===== config.mk =====
export PLATFORM = ihp-sg13g2
export DESIGN_NAME = sw_ingress_buf
export DESIGN_NICKNAME = d
export VERILOG_FILES = /design/src/rtl/sw_pkg.sv /design/src/rtl/sw_fifo_mem.sv /design/src/rtl/sw_ingress_buf.sv
export SDC_FILE = /design/constraint.sdc
export NUM_CORES = 1
export LEC_CHECK = 0
export CAP_MARGIN = 20
export CORE_UTILIZATION = 45
export DETAILED_ROUTE_END_ITERATION = 10
export DONT_BUFFER_PORTS = 1
export PLACE_DENSITY = 0.65
export SYNTH_ARGS = -nofsm -noshare
export SYNTH_HDL_FRONTEND = slang
export SYNTH_SLANG_ARGS = --single-unit

===== constraint.sdc =====
create_clock -name clk -period 2.6 [get_ports clk]
set_clock_uncertainty 0.15 [all_clocks]
set_input_delay 0.26 -clock clk [delete_from_list [all_inputs] [get_ports clk]]
set_output_delay 0.26 -clock clk [all_outputs]
set_load 0.01 [all_outputs]

===== src/rtl/sw_pkg.sv =====
// Shared types and default sizes for the switch ingress buffer.
package sw_pkg;

  localparam int SW_DATA_W  = 8;
  localparam int SW_DEPTH   = 64;
  localparam int SW_MAX_PKT = 16;

  typedef enum logic [1:0] {
    IDLE = 2'd0,
    RECV = 2'd1,
    DROP = 2'd2
  } sw_state_e;

  typedef struct packed {
    logic [SW_DATA_W-1:0] data;
    logic                 last;
  } sw_entry_t;

endpackage


===== src/rtl/sw_fifo_mem.sv =====
// Packet FIFO storage: synchronous write, asynchronous (fall-through) read.
module sw_fifo_mem
  import sw_pkg::*;
#(
  parameter int WIDTH = $bits(sw_entry_t),
  parameter int DEPTH = SW_DEPTH,
  parameter int AW    = $clog2(DEPTH)
) (
  input  logic             clk,
  input  logic             we_i,
  input  logic [AW-1:0]    waddr_i,
  input  logic [WIDTH-1:0] wdata_i,
  input  logic [AW-1:0]    raddr_i,
  output logic [WIDTH-1:0] rdata_o
);

  logic [WIDTH-1:0] mem_q [DEPTH];

  always_ff @(posedge clk) begin
    if (we_i) mem_q[waddr_i] <= wdata_i;
  end

  assign rdata_o = mem_q[raddr_i];

endmodule


===== src/rtl/sw_ingress_buf.sv =====
// Switch ingress port: stages framed bytes, commits or drops whole packets.
// Define SW_INGRESS_STATS_EN to add pkt_cnt/drop_cnt saturating counters.
module sw_ingress_buf
  import sw_pkg::*;
#(
  parameter int DATA_W  = SW_DATA_W,
  parameter int DEPTH   = SW_DEPTH,
  parameter int MAX_PKT = SW_MAX_PKT
) (
  input  logic              clk,
  input  logic              rst_n,
  input  logic [DATA_W-1:0] data_in,
  input  logic              sw_enable_in,
  output logic              read_out,
  output logic [DATA_W-1:0] out_data,
  output logic              out_valid,
  output logic              out_last,
  input  logic              out_ready,
  output logic              drop_o
`ifdef SW_INGRESS_STATS_EN
  ,
  output logic [15:0]       pkt_cnt,
  output logic [15:0]       drop_cnt
`endif
);

  localparam int AW = $clog2(DEPTH);
  localparam int PW = AW + 1;
  localparam int LW = $clog2(MAX_PKT + 1);

  typedef struct packed {
    logic [DATA_W-1:0] data;
    logic              last;
  } entry_t;

  sw_state_e         state_q, state_d;
  logic [PW-1:0]     wr_spec_q, wr_spec_d;
  logic [PW-1:0]     wr_cmt_q, wr_cmt_d;
  logic [PW-1:0]     rd_q, rd_d;
  logic [LW-1:0]     len_q, len_d;
  logic [DATA_W-1:0] stage_q, stage_d;
  logic              drop_q, drop_d;
  logic              busy_q, busy_d;
  logic              full, pop, we;
  logic [PW-1:0]     used;
  logic [PW:0]       free;
  entry_t            wentry, rentry;

  assign full = ((wr_spec_q ^ rd_q) == {1'b1, {AW{1'b0}}});

  // State register and datapath registers
  always_ff @(posedge clk or negedge rst_n) begin
    if (!rst_n) begin
      state_q   <= IDLE;
      wr_spec_q <= '0;
      wr_cmt_q  <= '0;
      rd_q      <= '0;
      len_q     <= '0;
      stage_q   <= '0;
      drop_q    <= 1'b0;
      busy_q    <= 1'b0;
    end else begin
      state_q   <= state_d;
      wr_spec_q <= wr_spec_d;
      wr_cmt_q  <= wr_cmt_d;
      rd_q      <= rd_d;
      len_q     <= len_d;
      stage_q   <= stage_d;
      drop_q    <= drop_d;
      busy_q    <= busy_d;
    end
  end

  always_comb begin
    state_d = state_q;
    case (state_q)
      IDLE: if (sw_enable_in) state_d = RECV;
      RECV: begin
        if (sw_enable_in) begin
          if (len_q == LW'(MAX_PKT) || full) state_d = DROP;
        end else begin
          state_d = IDLE;
        end
      end
      DROP:    if (!sw_enable_in) state_d = IDLE;
      default: state_d = IDLE;
    endcase
  end

  always_comb begin
    we        = 1'b0;
    wentry    = '{data: stage_q, last: 1'b0};
    wr_spec_d = wr_spec_q;
    wr_cmt_d  = wr_cmt_q;
    len_d     = len_q;
    stage_d   = stage_q;
    drop_d    = 1'b0;
    case (state_q)
      IDLE: begin
        if (sw_enable_in) begin
          stage_d = data_in;
          len_d   = LW'(1);
        end
      end
      RECV: begin
        if (sw_enable_in) begin
          if (len_q == LW'(MAX_PKT) || full) begin
            wr_spec_d = wr_cmt_q;
          end else begin
            we        = 1'b1;
            wr_spec_d = wr_spec_q + PW'(1);
            stage_d   = data_in;
            len_d     = len_q + LW'(1);
          end
        end else if (full) begin
          // No room for the final byte (upstream ignored busy): discard rather than overwrite.
          wr_spec_d = wr_cmt_q;
          drop_d    = 1'b1;
        end else begin
          we          = 1'b1;
          wentry.last = 1'b1;
          wr_spec_d   = wr_spec_q + PW'(1);
          wr_cmt_d    = wr_spec_q + PW'(1);
        end
      end
      DROP:    if (!sw_enable_in) drop_d = 1'b1;
      default: ;
    endcase
  end

  sw_fifo_mem #(
    .WIDTH($bits(entry_t)),
    .DEPTH(DEPTH)
  ) u_mem (
    .clk    (clk),
    .we_i   (we),
    .waddr_i(wr_spec_q[AW-1:0]),
    .wdata_i(wentry),
    .raddr_i(rd_q[AW-1:0]),
    .rdata_o(rentry)
  );

  // Output side only ever sees data up to the committed pointer
  assign out_valid = (rd_q != wr_cmt_q);
  assign pop       = out_valid & out_ready;
  assign rd_d      = rd_q + PW'(pop);
  assign out_data  = out_valid ? rentry.data : '0;
  assign out_last  = out_valid & rentry.last;
  assign drop_o    = drop_q;

  assign used     = wr_cmt_q - rd_q;
  assign free     = (PW+1)'(DEPTH) - {1'b0, used};
  assign busy_d   = (free < (PW+1)'(MAX_PKT));
  assign read_out = busy_q;

`ifdef SW_INGRESS_STATS_EN
  logic        commit;
  logic [15:0] pkt_cnt_q, drop_cnt_q;

  assign commit = (state_q == RECV) && !sw_enable_in && !full;

  always_ff @(posedge clk or negedge rst_n) begin
    if (!rst_n) begin
      pkt_cnt_q  <= '0;
      drop_cnt_q <= '0;
    end else begin
      if (commit && pkt_cnt_q != 16'hFFFF) pkt_cnt_q <= pkt_cnt_q + 16'd1;
      if (drop_d && drop_cnt_q != 16'hFFFF) drop_cnt_q <= drop_cnt_q + 16'd1;
    end
  end

  assign pkt_cnt  = pkt_cnt_q;
  assign drop_cnt = drop_cnt_q;
`endif

endmodule


==> flow_summary.yaml, run 1 <==
status:
  status: "finished with violations"
  violations: "max-fanout violations"
die:
  ios: 24
  row_count: 91
  fp.coreArea_sq_mm: 0.119
  dieArea_sq_mm: 0.146
  taps: 0
  die-width_microns: 382
  die_y_microns: 382
  start_util: 0.455
cts:
  cts_buffers: 94
  clk_pin_slew_ns: 0.03
  cts_root_buf: "buf_16"
  htreeDepth: 4
  clockBufferDepth: 3
  clk_latency_ns: 0.34
  numClockSinks: 614
  cts_tree: "built"
pwr:
  pwr-share-clk: 0.236
  swShare: 0.214
  seqPwrFrac: 0.509
  p_sw_w: 0.00749
  cellLeakagePower_nw: 4020
  internal_power_w: 0.0275
  p_total_w: 0.0350
  power_density_mw_per_mm2: 564
  max-vdd-ir-drop_mv: 10.2
  p_comb_frac: 0.255
sta:
  period_minus_slack_ns: 2.46
  drv_fanout: 1
  tns_ns: 0
  setup_viol: 0
  slew_viol_final: 0
  tightestPinTransition_ns: 0.546
  period_share: 0.948
  timing.final.ws_setup_ns: 0.136
  maxSlewHeadroom: 0.782
  clock.fmax_mhz: 406
  rsz0062_at_grt: "true"
  hold_viol: 0
layout:
  num_antenna_cells: 0
  final_layout_size_suffix_gt1_frac: 0.0986
  syn2layout_area_growth_pct: 14.3
  nNetsFinal: 2666
  finalNonFillerCells: 2656
  fill_cells: 6074
  fin_util: 0.520
setup_path:
  r2r-start: "rd_q[3]"
  arrival_ns: 2.05
  crit_path_frequent_cell: "mux4_1"
  rr_worst_depth: 8
  cp_slowest_cell: "mux4_1"
  cp.buffers_inverters: 3
  crit_path_start_kind: "register"
  crit_chain: "buf_8, buf_1, mux4_1, mux4_1, mux2_2, nand2_1, o21ai_1, buf_4"
  cpPeakStageDelay_ns: 0.36
  end_kind: "primary output"
  worstPathMaxFanout: 8
  critical-path-top-delay-family: "multiplexers"
  reg2reg_slack_ns: 0.34
  path_class: "register to primary output"
  crit_required_ns: 2.19
  reg2reg_to: "u_mem.mem_q[29][5]"
synth:
  yosysSeqAreaShare: 0.554
  yosysUniqueCellTypes: 36
  syn_avg_cell_area_sq_um: 28.1
  synth.top_cell.area_share: 0.554
  synth_cells: 1933
  synth-main-ff-cell: "dfrbpq_1"
  yosys_register_bits: 614
  yosys-top-cells-area: "dfrbpq_1 (55%), mux2_1 (20%), mux4_1 (13%), buf_8 (3.8%), buf_1 (1.5%)"
  ys_warn_count: 1
  yosysTopAreaCell: "dfrbpq_1"
  syn_area_sq_mm: 0.0543
worst_hold_path:
  hold_path_startpoint: "sw_enable_in"
  hold_depth: 3
  hold_class: "primary input to register"
  whs_endpoint: "stage_q[6]"
place:
  hpwl_microns: 77700
  dp_cells: 2538
  post-place-ws_ns: 0.267
  globalplace.congestion: 0.471
  io_buffer_count: 0
drt:
  dr.pass1.iters: 4
  ant_nets: 0
  via_per_inst: 6.29
  wl_per_cell_microns: 38.9
  vias: 16719
  drc: 0
  first_iter_violations: 871
  wl_microns: 103000
global_routing:
  grt_pass1_vias: 18264
  grt_max_degree: 25
  grtUsageTotal: 0.0912
  grt_pass1_wl_microns: 151000
  antenna_found_initial: 0
  grt_overflow_total: 0
job:
  cap_violations: 0
## layout make-up
type	instances	area [sq um]	area share
Sequential cell	614	30100	0.485
Inverter	12	65.3	0.00105
Multi-Input combinational cell	1066	20700	0.334
Timing Repair Buffer	290	2600	0.0419
Tie cell	576	4180	0.0674
Clock buffer	97	4400	0.0709
Clock inverter	1	7.26	0.000117
## cells in the mapped netlist (all sizes together) (13+ instances only)
master / instances
xor2: 13
nand2b: 13
mux2: 592
nor2: 29
buf: 240
xnor2: 13
dfrbpq: 614
a21oi: 23
mux4: 183
nand2: 95
o21ai: 19
and2: 15
## flip-flops by register name (all words and copies together) (netlist names)
name         cells
u_mem.mem_q    576
state_q          2
drop_o           1
wr_spec_q        7
len_q            5
wr_cmt_q         7
rd_q             7
read_out         1
stage_q          8
## power by group through the flow
stage / logic [W] / registers [W] / clock network (W)
after global routing: 0.00946 / 0.0180 / 0.00867
final: 0.00894 / 0.0178 / 0.00826
after CTS: 0.00888 / 0.0178 / 0.00832
after floorplan: 0.00736 / 0.0174 / 0
after detailed placement: 0.00879 / 0.0179 / 0
after global placement: 0.00874 / 0.0178 / 0
## cells by family (layout without fill, tap and decap cells)
group / count (synthesis) / after routing / synth area share
flops: 614 / 614 / 0.554
buf+inv: 252 / 400 / 0.0642
simple gates: 208 / 208 / 0.0378
mux: 775 / 775 / 0.326
xor+xnor: 26 / 26 / 0.00695
compound gates: 57 / 57 / 0.0103
other cells: 1 / 576 / 0.000134
## worst max path at each step
| stage | startpoint | to | slack [ns] | cells past startpoint |
|---|---|---|---|---|
| floorplan | rd_q[2] | out_data[6] | 0.82 | 7 |
| global placement | rd_q[2] | out_data[3] | 0.26 | 6 |
| detailed placement | rd_q[2] | out_data[3] | 0.27 | 6 |
| CTS | rd_q[2] | out_data[5] | 0.01 | 8 |
| global route | rd_q[0] | out_data[7] | -0.004 | 9 |
| finish | rd_q[2] | out_data[7] | 0.14 | 8 |
## placed cells by master (no fill, tap or decap), types with 2 or more instances in the layout
| master | synthesis | routed |
|---|---|---|
| tiehi | 1 | 576 |
| a22oi_1 | 9 | 9 |
| nor2_2 | 3 | 3 |
| a21oi_1 | 23 | 23 |
| nor3_1 | 7 | 7 |
| inv_1 | 12 | 12 |
| nand3b_1 | 6 | 6 |
| mux2_2 | 0 | 2 |
| nand2b_1 | 12 | 12 |
| mux2_1 | 592 | 590 |
| a21o_1 | 4 | 4 |
| dlygate4sd3_1 | 0 | 12 |
| buf_4 | 10 | 24 |
| dfrbpq_1 | 614 | 613 |
| buf_2 | 30 | 52 |
| xor2_1 | 13 | 13 |
| nor2_1 | 26 | 26 |
| nand2_2 | 65 | 65 |
| nand2_1 | 30 | 30 |
| nand3_1 | 10 | 10 |
| buf_8 | 88 | 7 |
| xnor2_1 | 13 | 13 |
| a221oi_1 | 2 | 2 |
| and4_1 | 2 | 2 |
| buf_16 | 3 | 97 |
| nor2b_1 | 11 | 11 |
| nor3_2 | 5 | 5 |
| and2_1 | 15 | 15 |
| buf_1 | 109 | 195 |
| nand4_1 | 5 | 5 |
| o21ai_1 | 19 | 19 |
| and3_1 | 3 | 3 |
| mux4_1 | 183 | 183 |
| nor4_2 | 3 | 3 |
## routing by layer
layer / up-vias / track usage / wire [microns]
Metal5: - / 0 / 0
Metal4: 0 / 0.000713 / 1270
Metal3: 182 / 0.150 / 47000
Metal2: 7977 / 0.220 / 55100
Metal1: 8560 / - / -
## what timing repair did
item                                    in CTS  in global routing
resized for setup                            4                 33
pin swaps                                    0                  1
endpoints found under the setup margin       9                  9
endpoints found under the hold margin       39                  0
hold buffers                                12                  0
gates cloned                                 0                  0
setup buffers                                0                  2
## worst min-delay path: cells and delay by family
kind	cells	cell delay [ns]
compound gates	1	0.11
simple gates	1	0.03
mux	1	0.13
## metrics by stage
stage | instance area (sq um) | hold slack, ns
2_1_floorplan | 58400 | 0.128
3_3_place_gp | 57200 | 0.158
3_5_place_dp | 57200 | 0.158
4_1_cts | 61800 | 0.0834
5_1_grt | 62000 | 0.0419
6_report | 62000 | 0.100
Note: power is estimated with default switching activity, not from simulation.
==> run 2: changes to the inputs <==
Settings changed: PLACE_DENSITY 0.65 to 0.68.
Clock period 2.6 ns to 2 ns, I/O delays scaled along.
==> flow_summary.yaml, run 2 (synthesized netlist as in run 1, its figures left out) <==
drt:
  ant_nets: 0
  wl_metal4_microns: 1430
  wl_microns: 100000
  vias: 17038
  wl_metal3_microns: 44200
  via_per_inst: 6.18
  dr.pass1.iters: 4
  wl_metal2_microns: 54800
  drc: 0
  first_iter_violations: 864
  wl_per_cell_microns: 36.4
place:
  hpwl_microns: 75700
  io_buffer_count: 0
  globalplace.congestion: 0.465
setup_path:
  path_class: "register to primary output"
  arrival_ns: 1.80
  reg2reg_to: "u_mem.mem_q[36][1]"
  rr_worst_depth: 10
  cp.depth: 8
  crit_path_start_kind: "register"
  cpPeakStageDelay_ns: 0.27
  worstPathMaxFanout: 8
  cp.buffers_inverters: 4
  reg2reg_slack_ns: 0.12
  cp_slowest_cell: "mux4_1"
  critical-path-top-delay-family: "multiplexers"
  crit_required_ns: 1.65
  end_kind: "primary output"
  r2r-start: "rd_q[0]"
  crit_chain: "buf_16, buf_16, buf_16, buf_8, mux4_1, mux4_1, mux4_1, and2_2"
global_routing:
  grt_pass1_wl_microns: 148000
  grtUsageTotal: 0.0883
  grt_overflow_total: 0
  grt_pass1_vias: 18503
  grt_max_degree: 39
  antenna_found_initial: 0
cts:
  cts_tree: "built"
  clk_latency_ns: 0.35
  htreeDepth: 4
  clk_pin_slew_ns: 0.03
  numClockSinks: 614
  cts_root_buf: "buf_16"
  clockBufferDepth: 3
  cts_buffers: 94
sta:
  tns_ns: -1.08
  drv_fanout: 1
  hold_viol: 0
  tightestPinTransition_ns: 0.369
  timing.final.ws_setup_ns: -0.145
  rsz0062_at_grt: "true"
  slew_viol_final: 0
  period_minus_slack_ns: 2.15
  setup_viol: 9
  clock.fmax_mhz: 466
  maxSlewHeadroom: 0.853
  period_share: 1.07
  hold_slack_ns: 0.141
layout:
  nNetsFinal: 2767
  final_cell_mix: "dfrbpq_1 (611), mux2_1 (587), tiehi (576), buf_1 (208), mux4_1 (183)"
  regMostFlops: "u_mem.mem_q"
  fill_cells: 5910
  final_common_cell: "dfrbpq_1"
  top_regs: "u_mem.mem_q x576, stage_q x8"
  syn2layout_area_growth_pct: 18.4
  largest_reg_flops: 576
  num_antenna_cells: 0
  final_layout_size_suffix_gt1_frac: 0.132
worst_hold_path:
  whs_endpoint: "wr_spec_q[0]"
  hold_path_startpoint: "sw_enable_in"
  hold_depth: 5
  hold_class: "primary input to register"
die:
  die_y_microns: 382
  fp.coreArea_sq_mm: 0.119
  dieArea_sq_mm: 0.146
  start_util: 0.455
  die-width_microns: 382
  ios: 24
  taps: 0
  row_count: 91
job:
  cap_violations: 0
status:
  violations: "max-fanout violations, negative setup slack"
  status: "finished with violations"
pwr:
  cellLeakagePower_nw: 3940
  p_total_w: 0.0464
  max-vdd-ir-drop_mv: 15.3
  power_density_mw_per_mm2: 722
==> run 2: cell count changes in the layout (fill, tap and decap cells not counted), sizes merged <==
| cell | before | now |
|---|---|---|
| buf | 375 | 476 |
==> run 2: how the worst max path moves through the flow <==
stage,start,endpoint
after floorplan,rd_q[2],out_data[6]
after global placement,rd_q[0],out_data[7]
after detailed placement,rd_q[0],out_data[7]
after CTS,rd_q[2],out_data[5]
after global routing,rd_q[2],out_data[5]
final,rd_q[2],out_data[4]
==> run 2: through the flow <==
step	setup slack [ns]	cells	util	instance area (sq um)
2_1_floorplan	0.282	2508	-	58400
3_3_place_gp	-0.0485	2590	0.489	58300
3_5_place_dp	-0.233	2591	0.489	58300
4_1_cts	-0.215	2710	0.533	63500
5_1_grt	-0.312	2757	0.539	64200
6_report	-0.145	2757	0.539	64200
==> run 2: metal layers <==
| metal | part of all wire | up-vias | track usage |
|---|---|---|---|
| Metal1 | - | 8779 | - |
| Metal3 | 0.44 | 229 | 0.142 |
| Metal5 | 0 | - | 0 |
| Metal4 | 0.014 | 0 | 0.000257 |
| Metal2 | 0.55 | 8030 | 0.218 |
==> run 2: layout make-up <==
| cell class | count | area (sq um) | area share |
|---|---|---|---|
| Sequential cell | 614 | 30100 | 0.468 |
| Multi-Input combinational cell | 1066 | 20700 | 0.323 |
| Timing Repair Buffer | 391 | 4760 | 0.0741 |
| Clock buffer | 97 | 4400 | 0.0685 |
| Tie cell | 576 | 4180 | 0.0651 |
| Inverter | 12 | 65.3 | 0.00102 |
| Clock inverter | 1 | 7.26 | 0.000113 |
==> run 2: worst reg2reg max path, stage delays in order (launching register included) <==
cell	delay, ns
dfrbpq_2	0.23
buf_8	0.10
xor2_1	0.11
nor3_2	0.07
a22oi_1	0.15
nand2_2	0.12
nor3_2	0.19
buf_4	0.20
nand2_2	0.08
buf_2	0.18
mux2_1	0.17
==> run 2: timing repair <==
item | CTS | global route
endpoints found under the setup margin | 10 | 411
hold buffers | 12 | 0
pin swaps | 6 | 13
hold endpoints to repair | 57 | 0
gates resized for setup | 67 | 40
setup buffers | 10 | 42
==> run 2: report_power, final <==
part           internal (W)  total, W  switching (W)
logic               0.00781    0.0126        0.00478
registers            0.0217    0.0231        0.00136
clock network       0.00704    0.0107        0.00366
total                0.0366    0.0464        0.00980
==> run 3: changes to the inputs <==
Settings changed: RECOVER_POWER set to 25.
==> flow_summary.yaml, run 3 (synthesized netlist as in run 1, its figures left out) <==
status:
  status: "finished with violations"
  violations: "max-fanout violations, negative setup slack"
setup_path:
  worstPathMaxFanout: 8
  crit_path_start_kind: "register"
  arrival_ns: 1.80
  r2r-start: "rd_q[0]"
  crit_start: "rd_q[0]"
  path_class: "register to primary output"
  crit_required_ns: 1.65
  end_kind: "primary output"
die:
  fp.coreArea_sq_mm: 0.119
  row_count: 91
  start_util: 0.455
  dieArea_sq_mm: 0.146
  ios: 24
  die_y_microns: 382
  taps: 0
  die-width_microns: 382
pwr:
  seqPwrFrac: 0.498
  p_total_w: 0.0463
  cellLeakagePower_nw: 3940
  max-vdd-ir-drop_mv: 23.5
  pwr-share-clk: 0.231
  p_comb_frac: 0.270
  p_sw_w: 0.00977
  swShare: 0.211
  power_density_mw_per_mm2: 723
  internal_power_w: 0.0365
layout:
  regMostFlops: "u_mem.mem_q"
  fill_cells: 5938
  nNetsFinal: 2767
  fin_util: 0.537
  final_cell_mix: "dfrbpq_1 (611), mux2_1 (587), tiehi (576), buf_1 (214), mux4_1 (183)"
  final_common_cell: "dfrbpq_1"
  num_antenna_cells: 0
  largest_reg_flops: 576
  finalNonFillerCells: 2757
  final_layout_size_suffix_gt1_frac: 0.122
  top_regs: "u_mem.mem_q x576, stage_q x8"
  syn2layout_area_growth_pct: 18.0
drt:
  drc: 0
  vias: 17016
  dr.pass1.iters: 4
  first_iter_violations: 880
  via_per_inst: 6.17
  ant_nets: 0
  wl_microns: 100000
  wl_per_cell_microns: 36.4
cts:
  cts_buffers: 94
  clockBufferDepth: 3
  htreeDepth: 4
  cts_tree: "built"
  clk_pin_slew_ns: 0.02
  clk_latency_ns: 0.35
  numClockSinks: 614
  cts_root_buf: "buf_16"
sta:
  period_minus_slack_ns: 2.15
  timing.final.ws_setup_ns: -0.151
  setup_viol: 135
  tightestPinTransition_ns: 0.361
  maxSlewHeadroom: 0.856
  rsz0062_at_grt: "true"
  drv_fanout: 1
  hold_viol: 0
  slew_viol_final: 0
  clock.fmax_mhz: 465
  period_share: 1.08
place:
  io_buffer_count: 0
  globalplace.congestion: 0.465
  dp_cells: 2591
  hpwl_microns: 75700
global_routing:
  grt_max_degree: 39
  grt_pass1_wl_microns: 148000
  grt_overflow_total: 0
  antenna_found_initial: 0
  grtUsageTotal: 0.0883
  grt_pass1_vias: 18503
job:
  cap_violations: 0
worst_hold_path:
  hold_class: "register to register"
  hold_path_startpoint: "u_mem.mem_q[63][0]"
## run 3: changes by cell type in the layout (fill, tap and decap cells not counted)
cell,previous run,this run
buf_1,208,214
buf_2,68,71
nor2_2,3,0
buf_4,30,28
a21oi_1,19,20
nand2_1,28,40
nor2_1,26,29
nor3_2,5,0
nor4_1,1,2
nor4_2,3,2
nor3_1,7,12
a21oi_2,4,3
buf_8,60,53
nand2_2,67,55
## run 3: layout make-up
type	instances	area, sq um	area share
Tie cell	576	4180	0.0653
Inverter	12	65.3	0.00102
Sequential cell	614	30100	0.470
Timing Repair Buffer	391	4640	0.0725
Multi-Input combinational cell	1066	20600	0.322
Clock buffer	97	4400	0.0687
Clock inverter	1	7.26	0.000113
## run 3: routing by layer
metal   wire length [microns]  part of all wire  track usage
Metal2                  54700              0.54        0.218
Metal3                  44200              0.44        0.142
Metal4                   1580             0.016     0.000257
Metal5                     20           0.00020            0
## run 3: power by group through the flow
| stage | Clock [W] | Combinational (W) | Sequential (W) |
|---|---|---|---|
| floorplan | 0 | 0.00957 | 0.0226 |
| global placement | 0 | 0.0116 | 0.0231 |
| detailed placement | 0 | 0.0117 | 0.0232 |
| CTS | 0.0108 | 0.0123 | 0.0231 |
| global route | 0.0112 | 0.0132 | 0.0234 |
| finish | 0.0107 | 0.0125 | 0.0231 |
## run 3: per-stage QoR
step | TNS, ns | cell area (sq um) | setup slack [ns] | hold WS (ns)
final | -4.07 | 64000 | -0.151 | 0.158
after global routing | -44.79 | 64000 | -0.312 | 0.136
after CTS | -1.81 | 63500 | -0.215 | 0.106
after detailed placement | -0.913 | 58300 | -0.233 | 0.133
after global placement | -0.0775 | 58300 | -0.0485 | 0.124
after floorplan | 0 | 58400 | 0.282 | 0.128
## run 3: timing repair
action	4_1_cts	5_1_grt
gates resized for setup	67	40
setup endpoints to repair	10	411
pin swaps	6	13
setup buffers	10	42
endpoints found under the hold margin	57	0
hold buffers	12	0
## run 3: worst max-delay path: stages, from the launching register on
cell	delay (ns)
dfrbpq_2	0.23
buf_8	0.12
buf_16	0.09
buf_4	0.14
mux4_1	0.25
mux4_1	0.24
mux4_1	0.26
and2_2	0.12
## run 3: final timing paths
check	cells past startpoint	end	slack [ns]
min in group asynchronous	2	rd_q[2]	0.59
hold / removal	2	u_mem.mem_q[63][0]	0.16
setup / recovery	7	out_data[1]	-0.15
setup reg to reg	10	u_mem.mem_q[36][1]	-0.08
hold reg to reg	2	u_mem.mem_q[63][0]	0.16
max in group asynchronous	5	wr_cmt_q[3]	0.31
